This run uses the IHP SG13G2 PDK with a modified .lib file. The gates' delay, capacitance and power values were changed, so the results differ from those of the original IHP SG13G2. The other PDK files (.lef, .gds, wire RC) are unchanged.

`src/rtl/player_timers.sv`:
```
// Dual per-player chess-clock countdown timers with Fischer increment.
// Times are held as BCD mm:ss; arithmetic is done on small binary fields per digit pair.
module player_timers #(
    parameter int MAX_MIN = 99
) (
    input  logic        CLK,
    input  logic        CLR,
    input  logic        TICK,
    input  logic        LOAD,
    input  logic [15:0] INIT_TIME,
    input  logic [7:0]  INC_SEC,
    input  logic        Enable_p1,
    input  logic        Enable_p2,
    output logic [15:0] TIME_P1,
    output logic [15:0] TIME_P2,
    output logic        END,
    output logic        LOSER
);

    localparam logic [6:0] MAX_M = 7'(MAX_MIN);

    logic [15:0] time_p1_q, time_p2_q;
    logic [15:0] time_p1_nxt, time_p2_nxt;
    logic        end_q, end_nxt;
    logic        loser_q, loser_nxt;
    logic        en_p1_q, en_p2_q;
    logic        fall_p1, fall_p2;
    logic        dec_p1, dec_p2;
    logic [7:0]  inc_c;

    function automatic logic [3:0] clamp_digit(input logic [3:0] d, input logic [3:0] lim);
        return (d > lim) ? lim : d;
    endfunction

    function automatic logic [15:0] clamp_time(input logic [15:0] t);
        return {clamp_digit(t[15:12], 4'd9), clamp_digit(t[11:8], 4'd9),
                clamp_digit(t[7:4], 4'd5), clamp_digit(t[3:0], 4'd9)};
    endfunction

    function automatic logic [6:0] bcd2_to_bin(input logic [7:0] b);
        return 7'(b[7:4]) * 7'd10 + 7'(b[3:0]);
    endfunction

    function automatic logic [7:0] bin_to_bcd2(input logic [6:0] v);
        logic [6:0] tens;
        tens = v / 7'd10;
        return {tens[3:0], 4'(v - tens * 7'd10)};
    endfunction

    // Caller guarantees t is above 00:01, so the minute borrow never underflows.
    function automatic logic [15:0] dec_time(input logic [15:0] t);
        logic [6:0] m, s;
        m = bcd2_to_bin(t[15:8]);
        s = bcd2_to_bin(t[7:0]);
        if (s == 7'd0) begin
            s = 7'd59;
            m = m - 7'd1;
        end else begin
            s = s - 7'd1;
        end
        return {bin_to_bcd2(m), bin_to_bcd2(s)};
    endfunction

    function automatic logic [15:0] inc_time(input logic [15:0] t, input logic [7:0] inc);
        logic [6:0] m, s;
        m = bcd2_to_bin(t[15:8]);
        s = bcd2_to_bin(t[7:0]) + bcd2_to_bin(inc);
        if (s >= 7'd60) begin
            s = s - 7'd60;
            m = m + 7'd1;
        end
        if (m > MAX_M) begin
            m = MAX_M;
            s = 7'd59;
        end
        return {bin_to_bcd2(m), bin_to_bcd2(s)};
    endfunction

    assign inc_c   = {clamp_digit(INC_SEC[7:4], 4'd5), clamp_digit(INC_SEC[3:0], 4'd9)};
    assign fall_p1 = en_p1_q & ~Enable_p1;
    assign fall_p2 = en_p2_q & ~Enable_p2;
    assign dec_p1  = TICK & Enable_p1 & ~Enable_p2;
    assign dec_p2  = TICK & Enable_p2 & ~Enable_p1;

    // With both enables high neither dec nor fall can be true, so that case needs no extra term.
    always_comb begin
        time_p1_nxt = time_p1_q;
        time_p2_nxt = time_p2_q;
        end_nxt     = end_q;
        loser_nxt   = loser_q;
        if (!end_q) begin
            if (dec_p1) begin
                if (time_p1_q <= 16'h0001) begin
                    time_p1_nxt = 16'h0000;
                    end_nxt     = 1'b1;
                    loser_nxt   = 1'b0;
                end else begin
                    time_p1_nxt = dec_time(time_p1_q);
                end
            end else if (fall_p1) begin
                time_p1_nxt = inc_time(time_p1_q, inc_c);
            end
            if (dec_p2) begin
                if (time_p2_q <= 16'h0001) begin
                    time_p2_nxt = 16'h0000;
                    end_nxt     = 1'b1;
                    loser_nxt   = 1'b1;
                end else begin
                    time_p2_nxt = dec_time(time_p2_q);
                end
            end else if (fall_p2) begin
                time_p2_nxt = inc_time(time_p2_q, inc_c);
            end
        end
    end

    always_ff @(posedge CLK or posedge CLR) begin
        if (CLR) begin
            time_p1_q <= 16'h0000;
            time_p2_q <= 16'h0000;
            end_q     <= 1'b0;
            loser_q   <= 1'b0;
            en_p1_q   <= 1'b0;
            en_p2_q   <= 1'b0;
        end else if (LOAD) begin
            time_p1_q <= clamp_time(INIT_TIME);
            time_p2_q <= clamp_time(INIT_TIME);
            end_q     <= 1'b0;
            loser_q   <= 1'b0;
            en_p1_q   <= 1'b0;
            en_p2_q   <= 1'b0;
        end else begin
            time_p1_q <= time_p1_nxt;
            time_p2_q <= time_p2_nxt;
            end_q     <= end_nxt;
            loser_q   <= loser_nxt;
            en_p1_q   <= Enable_p1;
            en_p2_q   <= Enable_p2;
        end
    end

    assign TIME_P1 = time_p1_q;
    assign TIME_P2 = time_p2_q;
    assign END     = end_q;
    assign LOSER   = loser_q;

endmodule

```
`config.mk`:
```
export PLATFORM = ihp-sg13g2
export DESIGN_NAME = player_timers
export DESIGN_NICKNAME = d
export VERILOG_FILES = /design/src/rtl/player_timers.sv
export SDC_FILE = /design/constraint.sdc
export NUM_CORES = 1
export LEC_CHECK = 0
export ABC_AREA = 1
export BUFFER_PORTS_ARGS = -buffer_cell sg13g2_buf_4
export CELL_PAD_IN_SITES_DETAIL_PLACEMENT = 0
export CELL_PAD_IN_SITES_GLOBAL_PLACEMENT = 1
export CORE_MARGIN = 20
export CORE_UTILIZATION = 50
export CTS_CLUSTER_SIZE = 4
export DETAILED_ROUTE_END_ITERATION = 10
export LIB_FILES = /design/modified/sg13g2_stdcell_typ_1p20V_25C.lib
export PLACE_DENSITY_LB_ADDON = 0.1
export SYNTH_ARGS = -nofsm -noshare
export SYNTH_HDL_FRONTEND = slang
export SYNTH_SLANG_ARGS = --single-unit
```
`constraint.sdc`:
```
create_clock -name CLK -period 13 [get_ports CLK]
set_clock_uncertainty 0.2 [all_clocks]
set_input_delay 3.25 -clock CLK [delete_from_list [all_inputs] [get_ports CLK]]
set_output_delay 3.25 -clock CLK [all_outputs]
set_load 0.01 [all_outputs]
```
`ihp-sg13g2_excerpts/config.mk`:
```
# Excerpt of ihp-sg13g2/config.mk
# A value set with ?= is a default, which the design's own settings replace.
export DONT_USE_CELLS += \
sg13g2_lgcp_1 \
sg13g2_sighold \
sg13g2_slgcp_1 \
sg13g2_dfrbp_2
export CORE_MARGIN ?= 17.5
export PLACE_DENSITY ?= 0.65
export MIN_ROUTING_LAYER    ?= Metal2
export MAX_ROUTING_LAYER    ?= Metal5
```
`ihp-sg13g2_excerpts/tech.lef`:
```
# Excerpt of ihp-sg13g2/lef/sg13g2_tech.lef
LAYER Metal2
  TYPE ROUTING ;
  DIRECTION VERTICAL ;
  PITCH 0.48 ;
  WIDTH 0.20 ;
END Metal2
LAYER Metal3
  TYPE ROUTING ;
  DIRECTION HORIZONTAL ;
  PITCH 0.42 ;
  WIDTH 0.20 ;
END Metal3
LAYER Metal4
  TYPE ROUTING ;
  DIRECTION VERTICAL ;
  PITCH 0.48 ;
  WIDTH 0.20 ;
END Metal4
LAYER Metal5
  TYPE ROUTING ;
  DIRECTION HORIZONTAL ;
  PITCH 0.42 ;
  WIDTH 0.20 ;
END Metal5
# Excerpt of ihp-sg13g2/lef/sg13g2_stdcell.lef
SITE CoreSite
  CLASS CORE ;
  SIZE 0.48 BY 3.78 ;
END CoreSite
```
`ihp-sg13g2_excerpts/setRC.tcl`:
```
# Excerpt of ihp-sg13g2/setRC.tcl
# kohm/um and pF/um, for estimates until the routed wires are extracted.
set_layer_rc -layer Metal2 -resistance 2.53519E-03 -capacitance 1.69121E-04
set_layer_rc -layer Metal3 -resistance 1.54329E-03 -capacitance 1.82832E-04
set_layer_rc -layer Metal4 -resistance 6.31424E-04 -capacitance 1.66454E-04
set_layer_rc -layer Metal5 -resistance 6.84051E-04 -capacitance 8.57431E-05
set_wire_rc -signal -resistance 2.07259E-03 -capacitance 1.73072E-04
set_wire_rc -clock -resistance 2.48603E-03 -capacitance 1.44812E-04
```
`ihp-sg13g2_excerpts/modified/cells.lib`:
```
/* modified .lib (not the original values) */
/* Excerpt of the modified library that the flow read. It holds, for a selection of cell families,
   the type with the most total area after synthesis of run 1. Some cells of the worst setup path
   after synthesis of run 1 are included. Delay tables are given for some arcs of that path, cut to
   the rows and columns near its slews and loads. The other tables are samples, cut to their first
   index points. Everything else is left out. */
/* /design/modified/sg13g2_stdcell_typ_1p20V_25C.lib (modified) */
library (sg13g2_stdcell_typ_1p20V_25C) {
  delay_model : table_lookup;
  capacitive_load_unit (1,pf);
  leakage_power_unit : "1pW";
  time_unit : "1ns";
  voltage_unit : "1V";
  nom_voltage : 1.2;
  power_lut_template (POWER_7x7ds1) {
    variable_1 : input_transition_time;
    variable_2 : total_output_net_capacitance;
  }
  lu_table_template (TIMING_DELAY_7x7ds1) {
    variable_1 : input_net_transition;
    variable_2 : total_output_net_capacitance;
  }
  power_lut_template (passive_POWER_7x1ds1) {
    variable_1 : input_transition_time;
  }
  cell (sg13g2_a21oi_1) {
    area : 9.072;
    cell_leakage_power : 97.3055;
    pin (Y) {
      direction : "output";
      function : "!((A1*A2)+B1)";
      timing () {
        related_pin : "A2";
        timing_sense : negative_unate;
        timing_type : combinational;
        cell_rise (TIMING_DELAY_7x7ds1) {
          index_1 ("0.0186, 0.0966, 0.174");
          index_2 ("0.001, 0.0234, 0.039");
          values ( \
            "0.0472531, 0.160348, 0.238046", \
            "0.0714871, 0.188888, 0.266707", \
            "0.086117, 0.212829, 0.291398" \
          );
        }
      }
    }
    pin (A1) {
      direction : "input";
      capacitance : 0.00385782;
    }
    pin (A2) {
      direction : "input";
      capacitance : 0.00390335;
    }
    pin (B1) {
      direction : "input";
      capacitance : 0.00368421;
    }
  }
  cell (sg13g2_and2_1) {
    area : 9.072;
    cell_leakage_power : 104.584;
    pin (X) {
      direction : "output";
      function : "(A*B)";
      timing () {
        related_pin : "A";
        timing_sense : positive_unate;
        timing_type : combinational;
        cell_rise (TIMING_DELAY_7x7ds1) {
          index_1 ("0.0186, 0.0966");
          index_2 ("0.001, 0.0234");
          values ( \
            "0.0556899, 0.113469", \
            "0.0827292, 0.141326" \
          );
        }
      }
    }
    pin (A) {
      direction : "input";
      capacitance : 0.00231373;
    }
    pin (B) {
      direction : "input";
      capacitance : 0.00230787;
    }
  }
  cell (sg13g2_buf_1) {
    area : 7.2576;
    cell_leakage_power : 127.968;
    pin (X) {
      direction : "output";
      function : "A";
      timing () {
        related_pin : "A";
        timing_sense : positive_unate;
        timing_type : combinational;
        cell_rise (TIMING_DELAY_7x7ds1) {
          index_1 ("0.0186, 0.0966");
          index_2 ("0.001, 0.0234, 0.039");
          values ( \
            "0.0437368, 0.101477, 0.139824", \
            "0.0730174, 0.131321, 0.16973" \
          );
        }
      }
    }
    pin (A) {
      direction : "input";
      capacitance : 0.00230866;
    }
  }
  cell (sg13g2_dfrbpq_1) {
    area : 48.9888;
    cell_leakage_power : 362.466;
    pin (Q) {
      direction : "output";
      function : "IQ";
      timing () {
        related_pin : "CLK";
        timing_sense : non_unate;
        timing_type : rising_edge;
        cell_rise (TIMING_DELAY_7x7ds1) {
          index_1 ("0.0186, 0.0966");
          index_2 ("0.001, 0.0234, 0.039");
          values ( \
            "0.118797, 0.168383, 0.201303", \
            "0.147351, 0.197374, 0.230382" \
          );
        }
      }
    }
    pin (CLK) {
      direction : "input";
      capacitance : 0.00282507;
      internal_power () {
        rise_power (passive_POWER_7x1ds1) {
          index_1 ("0.0186, 0.0966, 0.174");
          values ( \
            "0.0113782, 0.0109803, 0.0110075" \
          );
        }
      }
    }
    pin (D) {
      direction : "input";
      capacitance : 0.00144801;
    }
    pin (RESET_B) {
      direction : "input";
      capacitance : 0.00518839;
    }
    ff (IQ,IQN) {
      clear : "RESET_B'";
      clocked_on : "CLK";
      next_state : "D";
    }
  }
  cell (sg13g2_inv_1) {
    area : 5.4432;
    cell_leakage_power : 72.4537;
    pin (Y) {
      direction : "output";
      function : "!(A)";
      timing () {
        related_pin : "A";
        timing_sense : negative_unate;
        timing_type : combinational;
        cell_rise (TIMING_DELAY_7x7ds1) {
          index_1 ("0.0186, 0.0966, 0.174");
          index_2 ("0.001, 0.0234");
          values ( \
            "0.0220042, 0.0908397", \
            "0.0426217, 0.136296", \
            "0.0529215, 0.172302" \
          );
        }
      }
    }
    pin (A) {
      direction : "input";
      capacitance : 0.00329757;
    }
  }
  cell (sg13g2_mux2_1) {
    area : 18.144;
    cell_leakage_power : 177.364;
    pin (X) {
      direction : "output";
      function : "(!S*A0)+(S*A1)";
      timing () {
        related_pin : "A0";
        timing_sense : positive_unate;
        timing_type : combinational;
        cell_rise (TIMING_DELAY_7x7ds1) {
          index_1 ("0.0186, 0.0966");
          index_2 ("0.001, 0.0234, 0.039");
          values ( \
            "0.055989, 0.106037, 0.137495", \
            "0.081157, 0.13144, 0.162967" \
          );
        }
      }
    }
    pin (A0) {
      direction : "input";
      capacitance : 0.00339227;
    }
    pin (A1) {
      direction : "input";
      capacitance : 0.00351922;
    }
    pin (S) {
      direction : "input";
      capacitance : 0.00616138;
    }
  }
  cell (sg13g2_nand2_1) {
    area : 7.2576;
    cell_leakage_power : 77.1833;
    pin (Y) {
      direction : "output";
      function : "!(A*B)";
      timing () {
        related_pin : "A";
        timing_sense : negative_unate;
        timing_type : combinational;
        cell_rise (TIMING_DELAY_7x7ds1) {
          index_1 ("0.0186, 0.0966");
          index_2 ("0.001, 0.0234");
          values ( \
            "0.0220365, 0.0842545", \
            "0.0423944, 0.125628" \
          );
        }
        cell_fall (TIMING_DELAY_7x7ds1) {
          index_1 ("0.0186, 0.0966, 0.174");
          index_2 ("0.001, 0.0234");
          values ( \
            "0.0292448, 0.120418", \
            "0.0513433, 0.160631", \
            "0.0637995, 0.195162" \
          );
        }
      }
      timing () {
        related_pin : "B";
        timing_sense : negative_unate;
        timing_type : combinational;
        cell_rise (TIMING_DELAY_7x7ds1) {
          index_1 ("0.0186, 0.0966, 0.174");
          index_2 ("0.001, 0.0234");
          values ( \
            "0.0256847, 0.0875299", \
            "0.0506695, 0.129469", \
            "0.0639598, 0.163057" \
          );
        }
      }
      internal_power () {
        related_pin : "B";
        rise_power (POWER_7x7ds1) {
          index_1 ("0.0186, 0.0966");
          index_2 ("0.001, 0.0234");
          values ( \
            "0.00235932, 0.00253777", \
            "0.00217481, 0.00237313" \
          );
        }
      }
    }
    pin (A) {
      direction : "input";
      capacitance : 0.00343426;
    }
    pin (B) {
      direction : "input";
      capacitance : 0.00354396;
    }
  }
  cell (sg13g2_nand3_1) {
    area : 9.072;
    pin (Y) {
      direction : "output";
      function : "!(A*B*C)";
      timing () {
        related_pin : "A";
        timing_sense : negative_unate;
        timing_type : combinational;
        cell_fall (TIMING_DELAY_7x7ds1) {
          index_1 ("0.0186, 0.0966, 0.174");
          index_2 ("0.001, 0.0234");
          values ( \
            "0.0426117, 0.174836", \
            "0.067338, 0.210569", \
            "0.0830642, 0.244759" \
          );
        }
      }
    }
    pin (A) {
      direction : "input";
      capacitance : 0.00342693;
    }
    pin (B) {
      direction : "input";
      capacitance : 0.00358129;
    }
    pin (C) {
      direction : "input";
      capacitance : 0.00354521;
    }
  }
  cell (sg13g2_nor2_1) {
    area : 7.2576;
    cell_leakage_power : 62.1926;
    pin (Y) {
      direction : "output";
      function : "!(A+B)";
      timing () {
        related_pin : "A";
        timing_sense : negative_unate;
        timing_type : combinational;
        cell_rise (TIMING_DELAY_7x7ds1) {
          index_1 ("0.0186, 0.0966, 0.174");
          index_2 ("0.001, 0.0234, 0.039");
          values ( \
            "0.0411089, 0.169459, 0.257442", \
            "0.0642984, 0.199959, 0.288239", \
            "0.0768986, 0.226572, 0.315977" \
          );
        }
      }
    }
    pin (A) {
      direction : "input";
      capacitance : 0.00398329;
    }
    pin (B) {
      direction : "input";
      capacitance : 0.00382397;
    }
  }
  cell (sg13g2_o21ai_1) {
    area : 9.072;
    cell_leakage_power : 136.771;
    pin (Y) {
      direction : "output";
      function : "!((A1+A2)*B1)";
      timing () {
        related_pin : "A2";
        timing_sense : negative_unate;
        timing_type : combinational;
        cell_fall (TIMING_DELAY_7x7ds1) {
          index_1 ("0.0186, 0.0966, 0.174");
          index_2 ("0.001, 0.0234, 0.039");
          values ( \
            "0.038536, 0.131, 0.193903", \
            "0.0613143, 0.165366, 0.229082", \
            "0.0737659, 0.193699, 0.260435" \
          );
        }
      }
    }
    pin (A1) {
      direction : "input";
      capacitance : 0.00340527;
    }
    pin (A2) {
      direction : "input";
      capacitance : 0.00337401;
    }
    pin (B1) {
      direction : "input";
      capacitance : 0.00324173;
    }
  }
  cell (sg13g2_or2_1) {
    area : 9.072;
    cell_leakage_power : 142.47;
    pin (X) {
      direction : "output";
      function : "(A+B)";
      timing () {
        related_pin : "A";
        timing_sense : positive_unate;
        timing_type : combinational;
        cell_rise (TIMING_DELAY_7x7ds1) {
          index_1 ("0.0186, 0.0966");
          index_2 ("0.001, 0.0234, 0.039");
          values ( \
            "0.054112, 0.117447, 0.159143", \
            "0.0897892, 0.153627, 0.195373" \
          );
        }
      }
    }
    pin (A) {
      direction : "input";
      capacitance : 0.00249344;
    }
    pin (B) {
      direction : "input";
      capacitance : 0.00232009;
    }
  }
  cell (sg13g2_xnor2_1) {
    area : 14.5152;
    cell_leakage_power : 120.756;
    pin (Y) {
      direction : "output";
      function : "!(A^B)";
      timing () {
        related_pin : "B";
        timing_sense : non_unate;
        timing_type : combinational;
        cell_rise (TIMING_DELAY_7x7ds1) {
          index_1 ("0.0186, 0.0966");
          index_2 ("0.001, 0.0234, 0.039");
          values ( \
            "0.0452544, 0.173002, 0.259424", \
            "0.0724215, 0.207574, 0.294275" \
          );
        }
      }
      internal_power () {
        related_pin : "B";
        rise_power (POWER_7x7ds1) {
          index_1 ("0.0186, 0.0966, 0.174");
          index_2 ("0.001, 0.0234");
          values ( \
            "0.0148752, 0.0148134", \
            "0.0142447, 0.0145395", \
            "0.0142551, 0.0145655" \
          );
        }
      }
    }
    pin (A) {
      direction : "input";
      capacitance : 0.00573423;
    }
    pin (B) {
      direction : "input";
      capacitance : 0.00519008;
    }
  }
}
```
The following results are with the modified .lib, not the original.
Use of the excerpt's cells after synthesis of run 1:

Instances and area
* dfrbpq_1: count 36, area 1763.6 sq um
* nand2_1: count 182, area 1320.9 sq um
* xnor2_1: count 74, area 1074.1 sq um
* a21oi_1: count 83, area 753.0 sq um
* nor2_1: count 102, area 740.3 sq um
* inv_1: count 108, area 587.9 sq um
* nand3_1: count 60, area 544.3 sq um
* o21ai_1: count 44, area 399.2 sq um
* and2_1: count 16, area 145.2 sq um
* buf_1: count 9, area 65.3 sq um
* or2_1: count 4, area 36.3 sq um
* mux2_1: count 1, area 18.1 sq um
* types not in the excerpt (24): count 241, area 2704.5 sq um
* total: count 960, area 10152.6 sq um

Worst setup path after synthesis of run 1, arc by arc:

Ideal clock, no wire load.

* path type: input-to-reg
* arrival at the input port: 3.2500 ns

Arcs
* a21oi_2: pins A2 -> Y, transitions fall -> rise, slew at the input 0.0000 ns, fanout 5, load capacitance 0.0210 pF, cell delay 0.0883 ns
* nand3_1: pins A -> Y, transitions rise -> fall, slew at the input 0.0950 ns, fanout 2, load capacitance 0.0078 pF, cell delay 0.1103 ns
* xnor2_1: pins B -> Y, transitions fall -> rise, slew at the input 0.0954 ns, fanout 3, load capacitance 0.0154 pF, cell delay 0.1587 ns
* xor2_1: pins A -> X, transitions rise -> rise, slew at the input 0.1545 ns, fanout 3, load capacitance 0.0113 pF, cell delay 0.1809 ns
* nand2_1: pins A -> Y, transitions rise -> fall, slew at the input 0.1242 ns, fanout 2, load capacitance 0.0068 pF, cell delay 0.0860 ns
* a21oi_1: pins A2 -> Y, transitions fall -> rise, slew at the input 0.0660 ns, fanout 2, load capacitance 0.0095 pF, cell delay 0.1058 ns
* o21ai_1: pins A2 -> Y, transitions rise -> fall, slew at the input 0.0930 ns, fanout 2, load capacitance 0.0085 pF, cell delay 0.0951 ns
* nand2_1: pins A -> Y, transitions fall -> rise, slew at the input 0.0726 ns, fanout 2, load capacitance 0.0070 pF, cell delay 0.0565 ns
* nand2_1: pins A -> Y, transitions rise -> fall, slew at the input 0.0501 ns, fanout 1, load capacitance 0.0034 pF, cell delay 0.0486 ns
* nand2_1: pins A -> Y, transitions fall -> rise, slew at the input 0.0366 ns, fanout 1, load capacitance 0.0035 pF, cell delay 0.0342 ns
* nand2_1: pins A -> Y, transitions rise -> fall, slew at the input 0.0345 ns, fanout 3, load capacitance 0.0146 pF, cell delay 0.0914 ns
* a21oi_2: pins A1 -> Y, transitions fall -> rise, slew at the input 0.0920 ns, fanout 4, load capacitance 0.0131 pF, cell delay 0.0892 ns
* [9 not listed]
* nand3_1: pins A -> Y, transitions rise -> fall, slew at the input 0.0418 ns, fanout 2, load capacitance 0.0072 pF, cell delay 0.0878 ns
* nand2_1: pins B -> Y, transitions fall -> rise, slew at the input 0.0842 ns, fanout 2, load capacitance 0.0102 pF, cell delay 0.0781 ns
* nand2_2: pins A -> Y, transitions rise -> fall, slew at the input 0.0636 ns, fanout 3, load capacitance 0.0142 pF, cell delay 0.0700 ns
* nand2_2: pins A -> Y, transitions fall -> rise, slew at the input 0.0589 ns, fanout 3, load capacitance 0.0104 pF, cell delay 0.0448 ns
* nand2_1: pins A -> Y, transitions rise -> fall, slew at the input 0.0530 ns, fanout 1, load capacitance 0.0034 pF, cell delay 0.0495 ns
* nand2_1: pins A -> Y, transitions fall -> rise, slew at the input 0.0371 ns, fanout 1, load capacitance 0.0035 pF, cell delay 0.0343 ns
* nand2_1: pins A -> Y, transitions rise -> fall, slew at the input 0.0354 ns, fanout 1, load capacitance 0.0065 pF, cell delay 0.0576 ns
* nand2_2: pins A -> Y, transitions fall -> rise, slew at the input 0.0502 ns, fanout 5, load capacitance 0.0200 pF, cell delay 0.0577 ns
* xor2_1: pins B -> X, transitions rise -> rise, slew at the input 0.0606 ns, fanout 1, load capacitance 0.0035 pF, cell delay 0.1018 ns
* nand3_1: pins A -> Y, transitions rise -> fall, slew at the input 0.0576 ns, fanout 1, load capacitance 0.0035 pF, cell delay 0.0703 ns
* a21o_1: pins A1 -> X, transitions fall -> fall, slew at the input 0.0663 ns, fanout 1, load capacitance 0.0034 pF, cell delay 0.1007 ns
* nand2_1: pins A -> Y, transitions fall -> rise, slew at the input 0.0250 ns, fanout 1, load capacitance 0.0014 pF, cell delay 0.0250 ns

* arrival: 6.0682 ns
* data required time: 12.7107 ns
* path slack: 6.6425 ns

The following results are with the modified .lib, not the original.
==> impl_metrics.json, run 1 <==
{
  "status": "finished clean",
  "syn_area_mm2": 0.0102,
  "final_antenna_net_count": 0,
  "hp-class": "register to register",
  "grt_pass1_vias": 6057,
  "critPathCaptureType": "register",
  "syn_inst": 960,
  "cts_setup_buffers": 0,
  "numCtsBuffers": 9,
  "synth_cell_types": 36,
  "yosysSeqAreaShare_pct": 17.4,
  "routed_wl_um": 23100,
  "firstDrtPassIters": 4,
  "gr-usage-all-layers_pct": 9.46,
  "slowest_stage": "nand4_1",
  "crit_path_frequent_cell": "nand2_1",
  "cts_tree": "done",
  "n_fill_cell": 1192,
  "dr_wl_metal4_um": 778,
  "critical_path_class": "input pin to register",
  "synth-main-ff-cell": "dfrbpq_1",
  "yosysWarnings": 1,
  "synth.top_cells.by_count": "182 x nand2_1, 108 x inv_1, 102 x nor2_1",
  "grt_pass1_wl_um": 37200,
  "hold_violations": 0,
  "wirelength_metal2_um": 12400,
  "critPathArrivalTime_ps": 6640,
  "slew_viol_final": 0,
  "rsz0062_at_grt": "no",
  "routed_via_density": 5.92,
  "reg2reg_slack_ps": 9080,
  "clk_latency_ps": 150,
  "synth_top_area_share_pct": 17.4,
  "r2r_cells": 34,
  "hold_buffers": 0,
  "regArea_mm2": 0.00176,
  "avgSynthCellArea_um2": 10.6,
  "final_core_util_pct": 58.4,
  "cp-start-kind": "input pin",
  "synthMostInstantiatedCell": "nand2_1",
  "cpPeakStageDelay_ps": 270,
  "overflow": 0,
  "wire_per_inst_um": 22.3,
  "rows": 36,
  "synth.area.top_cells": "dfrbpq_1 17%, nand2_1 13%, xnor2_1 11%",
  "r2r_start": "TIME_P1[2]",
  "critPathRequiredTime_ps": 12860,
  "drive_gt1_share_pct": 16.0,
  "drv_fanout": 0,
  "min_path_cells": 2,
  "die_h_um": 183,
  "ios": 64,
  "clockBufferDepth": 2,
  "grt_start_max_net_pins": 9,
  "ctsResizeCount": 0,
  "dieWidth_um": 183,
  "coreArea_mm2": 0.0193,
  "finalNetCount": 1067,
  "antenna_found_initial": 0,
  "hpwl_um": 19800,
  "tightest_slew_ps": 531,
  "fin_crit_ps": 6780,
  "h-tree-depth": 3,
  "via_count": 6151,
  "tapCellCount": 0,
  "gp_congestion": 0.506,
  "hold_start": "LOSER",
  "multi_input_area_mm2": 0.00756,
  "initial_core_util_pct": 52.5,
  "area_delta_synth_final_pct": 11.2,
  "dr_wl_metal3_um": 9900,
  "setup_tns_ps": 0,
  "r2r-end": "TIME_P1[11]",
  "maxSlewHeadroom_pct": 78.8,
  "cp_max_fo": 7,
  "drc": 0,
  "io_buffers": 63,
  "synth_area_leader_cell": "dfrbpq_1",
  "root_buffer": "buf_8",
  "clkSinkCount": 36,
  "synth_seq_cells": 36,
  "setup_viol": 0,
  "hold_path_end": "LOSER",
  "die_area_mm2": 0.0333,
  "maxCapViolCount": 0,
  "period_share_pct": 52.1,
  "drt_iter0_markers": 283,
  "diodes": 0,
  "fmax_ghz": 0.148,
  "clk_pin_slew_worst_paths_ps": 30,
  "synth_fp_nets": 990
}
worst max-delay path, delay by kind of cell:
family | cells | cell delay, ps
simple gates | 21 | 2020
xor+xnor | 4 | 740
compound gates | 5 | 570
buf+inv | 1 | 60
flip-flops by register name, indices dropped and copies added, names as in the netlist:
name and count:
en_p1_q 1, TIME_P2 16, en_p2_q 1, TIME_P1 16, LOSER 1, END 1
worst max-delay path by stage:
stage | startpoint | end | slack (ps) | depth (start not counted)
3_5_place_dp | INC_SEC[5] | TIME_P2[3] | 6120 | 33
5_1_grt | INC_SEC[5] | TIME_P2[3] | 5890 | 31
2_1_floorplan | INC_SEC[5] | TIME_P2[3] | 6640 | 33
3_3_place_gp | INC_SEC[5] | TIME_P2[3] | 6110 | 31
6_report | INC_SEC[5] | TIME_P2[3] | 6220 | 31
4_1_cts | INC_SEC[5] | TIME_P2[3] | 6250 | 31
cell type report:
class                      count  area share (%)
inverter                     120            6.07
multi-input combinational    790            66.9
sequential                    36            15.6
timing repair buffer          80            9.19
clock buffer                  13            2.20
layer usage:
layer   part of all wire (%)  global-route usage (%)  up-vias
Metal5                  0.10                       0        -
Metal4                   3.4                  0.0672        3
Metal3                    43                    14.4      134
Metal2                    54                    24.5     2750
Metal1                     -                       -     3264
logic make-up after synthesis:
kind of cell	share of synthesized area (%)
simple gates	43.1
compound gates	16.8
buf+inv	8.19
xor+xnor	14.4
flops	17.4
mux	0.179
stage by stage:
stage / setup WS [ps] / hold slack (ps) / instance area (um2) / instances
2_1_floorplan: 6640 / 45.7 / 10200 / 960
3_3_place_gp: 6110 / 43.1 / 11000 / 1026
3_5_place_dp: 6120 / 42.0 / 11000 / 1026
4_1_cts: 6250 / 47.7 / 11300 / 1039
5_1_grt: 5890 / 68.9 / 11300 / 1039
6_report: 6220 / 46.5 / 11300 / 1039
layout by cell type, fill, tap and decap left out, types with 2 or more instances in the layout:
cell | synthesis | final
xnor2_1 | 74 | 74
nand2b_1 | 40 | 40
a21oi_2 | 9 | 9
buf_4 | 1 | 63
a221oi_1 | 6 | 6
nor3_1 | 9 | 9
nor2_2 | 12 | 12
a22oi_1 | 20 | 20
xor2_1 | 27 | 27
inv_2 | 9 | 9
nand2_2 | 46 | 46
and2_1 | 16 | 16
nand3b_1 | 5 | 5
o21ai_1 | 44 | 44
nand4_1 | 5 | 5
buf_8 | 2 | 9
a21o_1 | 9 | 9
nor2b_1 | 20 | 20
buf_2 | 2 | 4
inv_4 | 3 | 3
dfrbpq_1 | 36 | 36
nor4_1 | 3 | 3
nand3_1 | 60 | 60
or2_1 | 4 | 4
nor2_1 | 102 | 102
buf_1 | 9 | 17
nand2_1 | 182 | 182
and3_1 | 2 | 2
inv_1 | 108 | 108
a21oi_1 | 83 | 83
nand2b_2 | 7 | 7
Power of run 1 is not shown: default switching activity piles up to over one toggle a cycle in this logic, so the estimate is an artifact.
==> inputs of run 2 (changes only) <==
Settings changed: CORE_UTILIZATION 50 to 42.
Clock period 13 ns to 5.6 ns, I/O delays scaled along.
The following results are with the modified .lib, not the original.
==> impl_metrics.json, run 2 (same netlist as run 1, synthesis figures left out) <==
{
  "tightest_slew_ps": 479,
  "diodes": 0,
  "drc": 0,
  "critical_path_class": "input pin to register",
  "cts_tree": "done",
  "slew_viol_final": 0,
  "fin_crit_ps": 5010,
  "tapCellCount": 0,
  "grt_pass1_vias": 6110,
  "gr-usage-all-layers_pct": 8.28,
  "coreArea_mm2": 0.0234,
  "clk_pin_slew_worst_paths_ps": 30,
  "io_buffers": 63,
  "routed_wl_um": 23700,
  "cp-start-kind": "input pin",
  "rsz0062_at_grt": "no",
  "antenna_found_initial": 0,
  "setup_viol": 0,
  "firstDrtPassIters": 4,
  "ctsResizeCount": 0,
  "critPathArrivalTime_ps": 4870,
  "drt_iter0_markers": 205,
  "via_count": 5992,
  "drv_fanout": 0,
  "die_area_mm2": 0.0382,
  "area_delta_synth_final_pct": 11.2,
  "clk_latency_ps": 150,
  "r2r-end": "TIME_P2[11]",
  "reg2reg_slack_ps": 1660,
  "hold_violations": 0,
  "final_common_cell": "nand2_1",
  "grt_start_max_net_pins": 9,
  "critPathCaptureType": "register",
  "hold_buffers": 0,
  "hp-class": "register to register",
  "hold_start": "LOSER",
  "die_h_um": 195,
  "gp_congestion": 0.503,
  "r2r_start": "TIME_P2[5]",
  "cpPeakStageDelay_ps": 290,
  "grt_pass1_wl_um": 37700,
  "overflow": 0,
  "cp_max_fo": 7,
  "final_antenna_net_count": 0,
  "clkSinkCount": 36,
  "min_path_cells": 2,
  "maxSlewHeadroom_pct": 80.9,
  "h-tree-depth": 3,
  "cts_setup_buffers": 0,
  "fmax_ghz": 0.200,
  "initial_core_util_pct": 43.3,
  "slowest_stage": "nand4_1",
  "wire_per_inst_um": 22.8,
  "maxCapViolCount": 0,
  "numCtsBuffers": 9,
  "r2r_cells": 35,
  "root_buffer": "buf_8",
  "drive_gt1_share_pct": 16.0,
  "crit_path_frequent_cell": "nand2_1",
  "dieWidth_um": 195,
  "finalNetCount": 1067,
  "clockBufferDepth": 2,
  "setup_tns_ps": 0,
  "layout_common_cells": "182 x nand2_1, 108 x inv_1, 102 x nor2_1, 83 x a21oi_1, 74 x xnor2_1",
  "status": "finished clean",
  "hold_path_end": "LOSER",
  "routed_via_density": 5.77,
  "period_share_pct": 89.4,
  "hpwl_um": 20500,
  "rows": 40,
  "critPathRequiredTime_ps": 5460,
  "ios": 64
}
==> run 2: final cells by class <==
class	count	area (um2)
fillers	1546	12100
multi-input cells	790	7560
flip-flops and latches	36	1760
repair buffers	80	1040
inverters	120	686
clock buffers	13	249
==> run 2: metal layers <==
layer | track usage (%) | vias to the layer above | wire, um | part of all wire [%]
Metal1 | - | 3258 | - | -
Metal2 | 21.3 | 2672 | 13200 | 56
Metal3 | 12.7 | 62 | 9910 | 42
Metal4 | 0 | 0 | 571 | 2.4
Metal5 | 0 | - | 0 | 0
==> run 2: critical path: cells and delay by family <==
kind	cells	cell delay, ps
AO/OA/AOI/OAI	5	590
AND/OR/NAND/NOR	21	2120
buffers and inverters	1	60
XOR/XNOR	4	740
==> run 2: stage by stage <==
step	util, %	setup slack (ps)	area, um2	cells	hold WS (ps)
5_1_grt	48.2	175	11300	1039	88.1
3_5_place_dp	47.1	492	11000	1026	53.8
4_1_cts	48.2	640	11300	1039	59.9
3_3_place_gp	47.1	515	11000	1026	54.0
6_report	48.2	594	11300	1039	68.8
2_1_floorplan	-	1090	10200	960	45.7
==> run 2: worst max path at each step <==
stage                       to       start  depth (start not counted)
floorplan           TIME_P2[3]  INC_SEC[5]                         33
global placement    TIME_P2[3]  INC_SEC[5]                         33
global route        TIME_P2[3]  INC_SEC[5]                         31
finish              TIME_P2[3]  INC_SEC[5]                         31
CTS                 TIME_P2[3]  INC_SEC[5]                         33
detailed placement  TIME_P2[3]  INC_SEC[5]                         29
Power of run 2 is left out for the same reason.
==> inputs of run 3 (changes only) <==
Settings changed: MAX_ROUTING_LAYER set to Metal4.
The following results are with the modified .lib, not the original.
==> impl_metrics.json, run 3 (same netlist as run 1, synthesis figures left out) <==
{
  "status": "finished clean",
  "slew_viol_final": 0,
  "crit_path_start": "INC_SEC[5]",
  "critPathCaptureType": "register",
  "gr-usage-all-layers_pct": 11.5,
  "endpoint": "TIME_P2[3]",
  "fmax_ghz": 0.201,
  "clk_latency_ps": 150,
  "fin_crit_ps": 4980,
  "regArea_mm2": 0.00176,
  "hold_violations": 0,
  "wire_per_inst_um": 22.8,
  "dieWidth_um": 195,
  "critPathRequiredTime_ps": 5460,
  "maxCapViolCount": 0,
  "final_core_util_pct": 48.2,
  "clkSinkCount": 36,
  "die_area_mm2": 0.0382,
  "r2r-end": "TIME_P2[11]",
  "tapCellCount": 0,
  "hold_buffers": 0,
  "overflow": 0,
  "slowest_stage": "nand4_1",
  "io_buffers": 63,
  "critPathArrivalTime_ps": 4850,
  "area_delta_synth_final_pct": 11.2,
  "firstDrtPassIters": 4,
  "drive_gt1_share_pct": 16.0,
  "grt_start_max_net_pins": 9,
  "critical_path_class": "input pin to register",
  "cts_tree": "done",
  "r2r_start": "TIME_P2[5]",
  "setup_viol": 0,
  "final_common_cell": "nand2_1",
  "drt_iter0_markers": 219,
  "layout_common_cells": "182 x nand2_1, 108 x inv_1, 102 x nor2_1, 83 x a21oi_1, 74 x xnor2_1",
  "numCtsBuffers": 9,
  "r2r_cells": 35,
  "tightest_slew_ps": 452,
  "antenna_found_initial": 0,
  "reg2reg_slack_ps": 1670,
  "drc": 0,
  "gp_congestion": 0.605,
  "finalNetCount": 1067,
  "grt_pass1_vias": 6150,
  "final_antenna_net_count": 0,
  "clk_pin_slew_worst_paths_ps": 30,
  "crit_path_frequent_cell": "nand2_1",
  "wirelength_metal2_um": 13100,
  "initial_core_util_pct": 43.3,
  "via_count": 6008,
  "coreArea_mm2": 0.0234,
  "routed_wl_um": 23700,
  "dr_wl_metal3_um": 9880,
  "placed_area_mm2": 0.0110,
  "clockBufferDepth": 2,
  "multi_input_area_mm2": 0.00756,
  "period_share_pct": 89.0,
  "h-tree-depth": 3,
  "ios": 64,
  "rows": 40,
  "die_h_um": 195,
  "diodes": 0,
  "hp-class": "register to register",
  "maxSlewHeadroom_pct": 82.0,
  "cpPeakStageDelay_ps": 280,
  "n_fill_cell": 1546,
  "cp_max_fo": 7,
  "dr_wl_metal4_um": 710,
  "routed_via_density": 5.78,
  "drv_fanout": 0,
  "ctsResizeCount": 0,
  "fin_area_mm2": 0.0113,
  "setup_tns_ps": 0,
  "hpwl_um": 20500,
  "top_layer": "Metal4",
  "cp-start-kind": "input pin",
  "rsz0062_at_grt": "no",
  "grt_pass1_wl_um": 37700,
  "cts_setup_buffers": 0,
  "root_buffer": "buf_8"
}
## run 3: cell counts in the layout (fill, tap and decap cells not counted)
No cell type changed its count.
## run 3: how the worst min path moves through the flow
stage,cells past startpoint,slack [ps],start,endpoint
2_1_floorplan,2,50,LOSER,LOSER
3_3_place_gp,2,50,LOSER,LOSER
3_5_place_dp,2,50,LOSER,LOSER
4_1_cts,2,60,LOSER,LOSER
5_1_grt,2,90,LOSER,LOSER
6_report,2,60,LOSER,LOSER
## run 3: metal layers
| layer | GRT usage, % | up-vias |
|---|---|---|
| Metal5 | - | - |
| Metal2 | 21.3 | 2675 |
| Metal4 | 0 | 0 |
| Metal1 | - | 3257 |
| Metal3 | 12.7 | 76 |
## run 3: area by class of cell
cell class / instances / area share, %
Timing Repair Buffer: 80 / 9.19
Clock buffer: 13 / 2.20
Sequential cell: 36 / 15.6
Multi-Input combinational cell: 790 / 66.9
Inverter: 120 / 6.07
## run 3: through the flow
step,setup WS [ps],hold slack (ps),cells
4_1_cts,640,59.9,1039
3_3_place_gp,515,54.0,1026
5_1_grt,175,88.1,1039
3_5_place_dp,492,53.8,1026
6_report,615,63.9,1039
2_1_floorplan,1090,45.7,960
## run 3: worst max-delay path: cells and delay by family
| kind | cells | cell delay [ps] |
|---|---|---|
| compound gates | 5 | 580 |
| xor+xnor | 4 | 720 |
| buf+inv | 1 | 60 |
| simple gates | 21 | 2090 |
Power of run 3 is left out for the same reason.
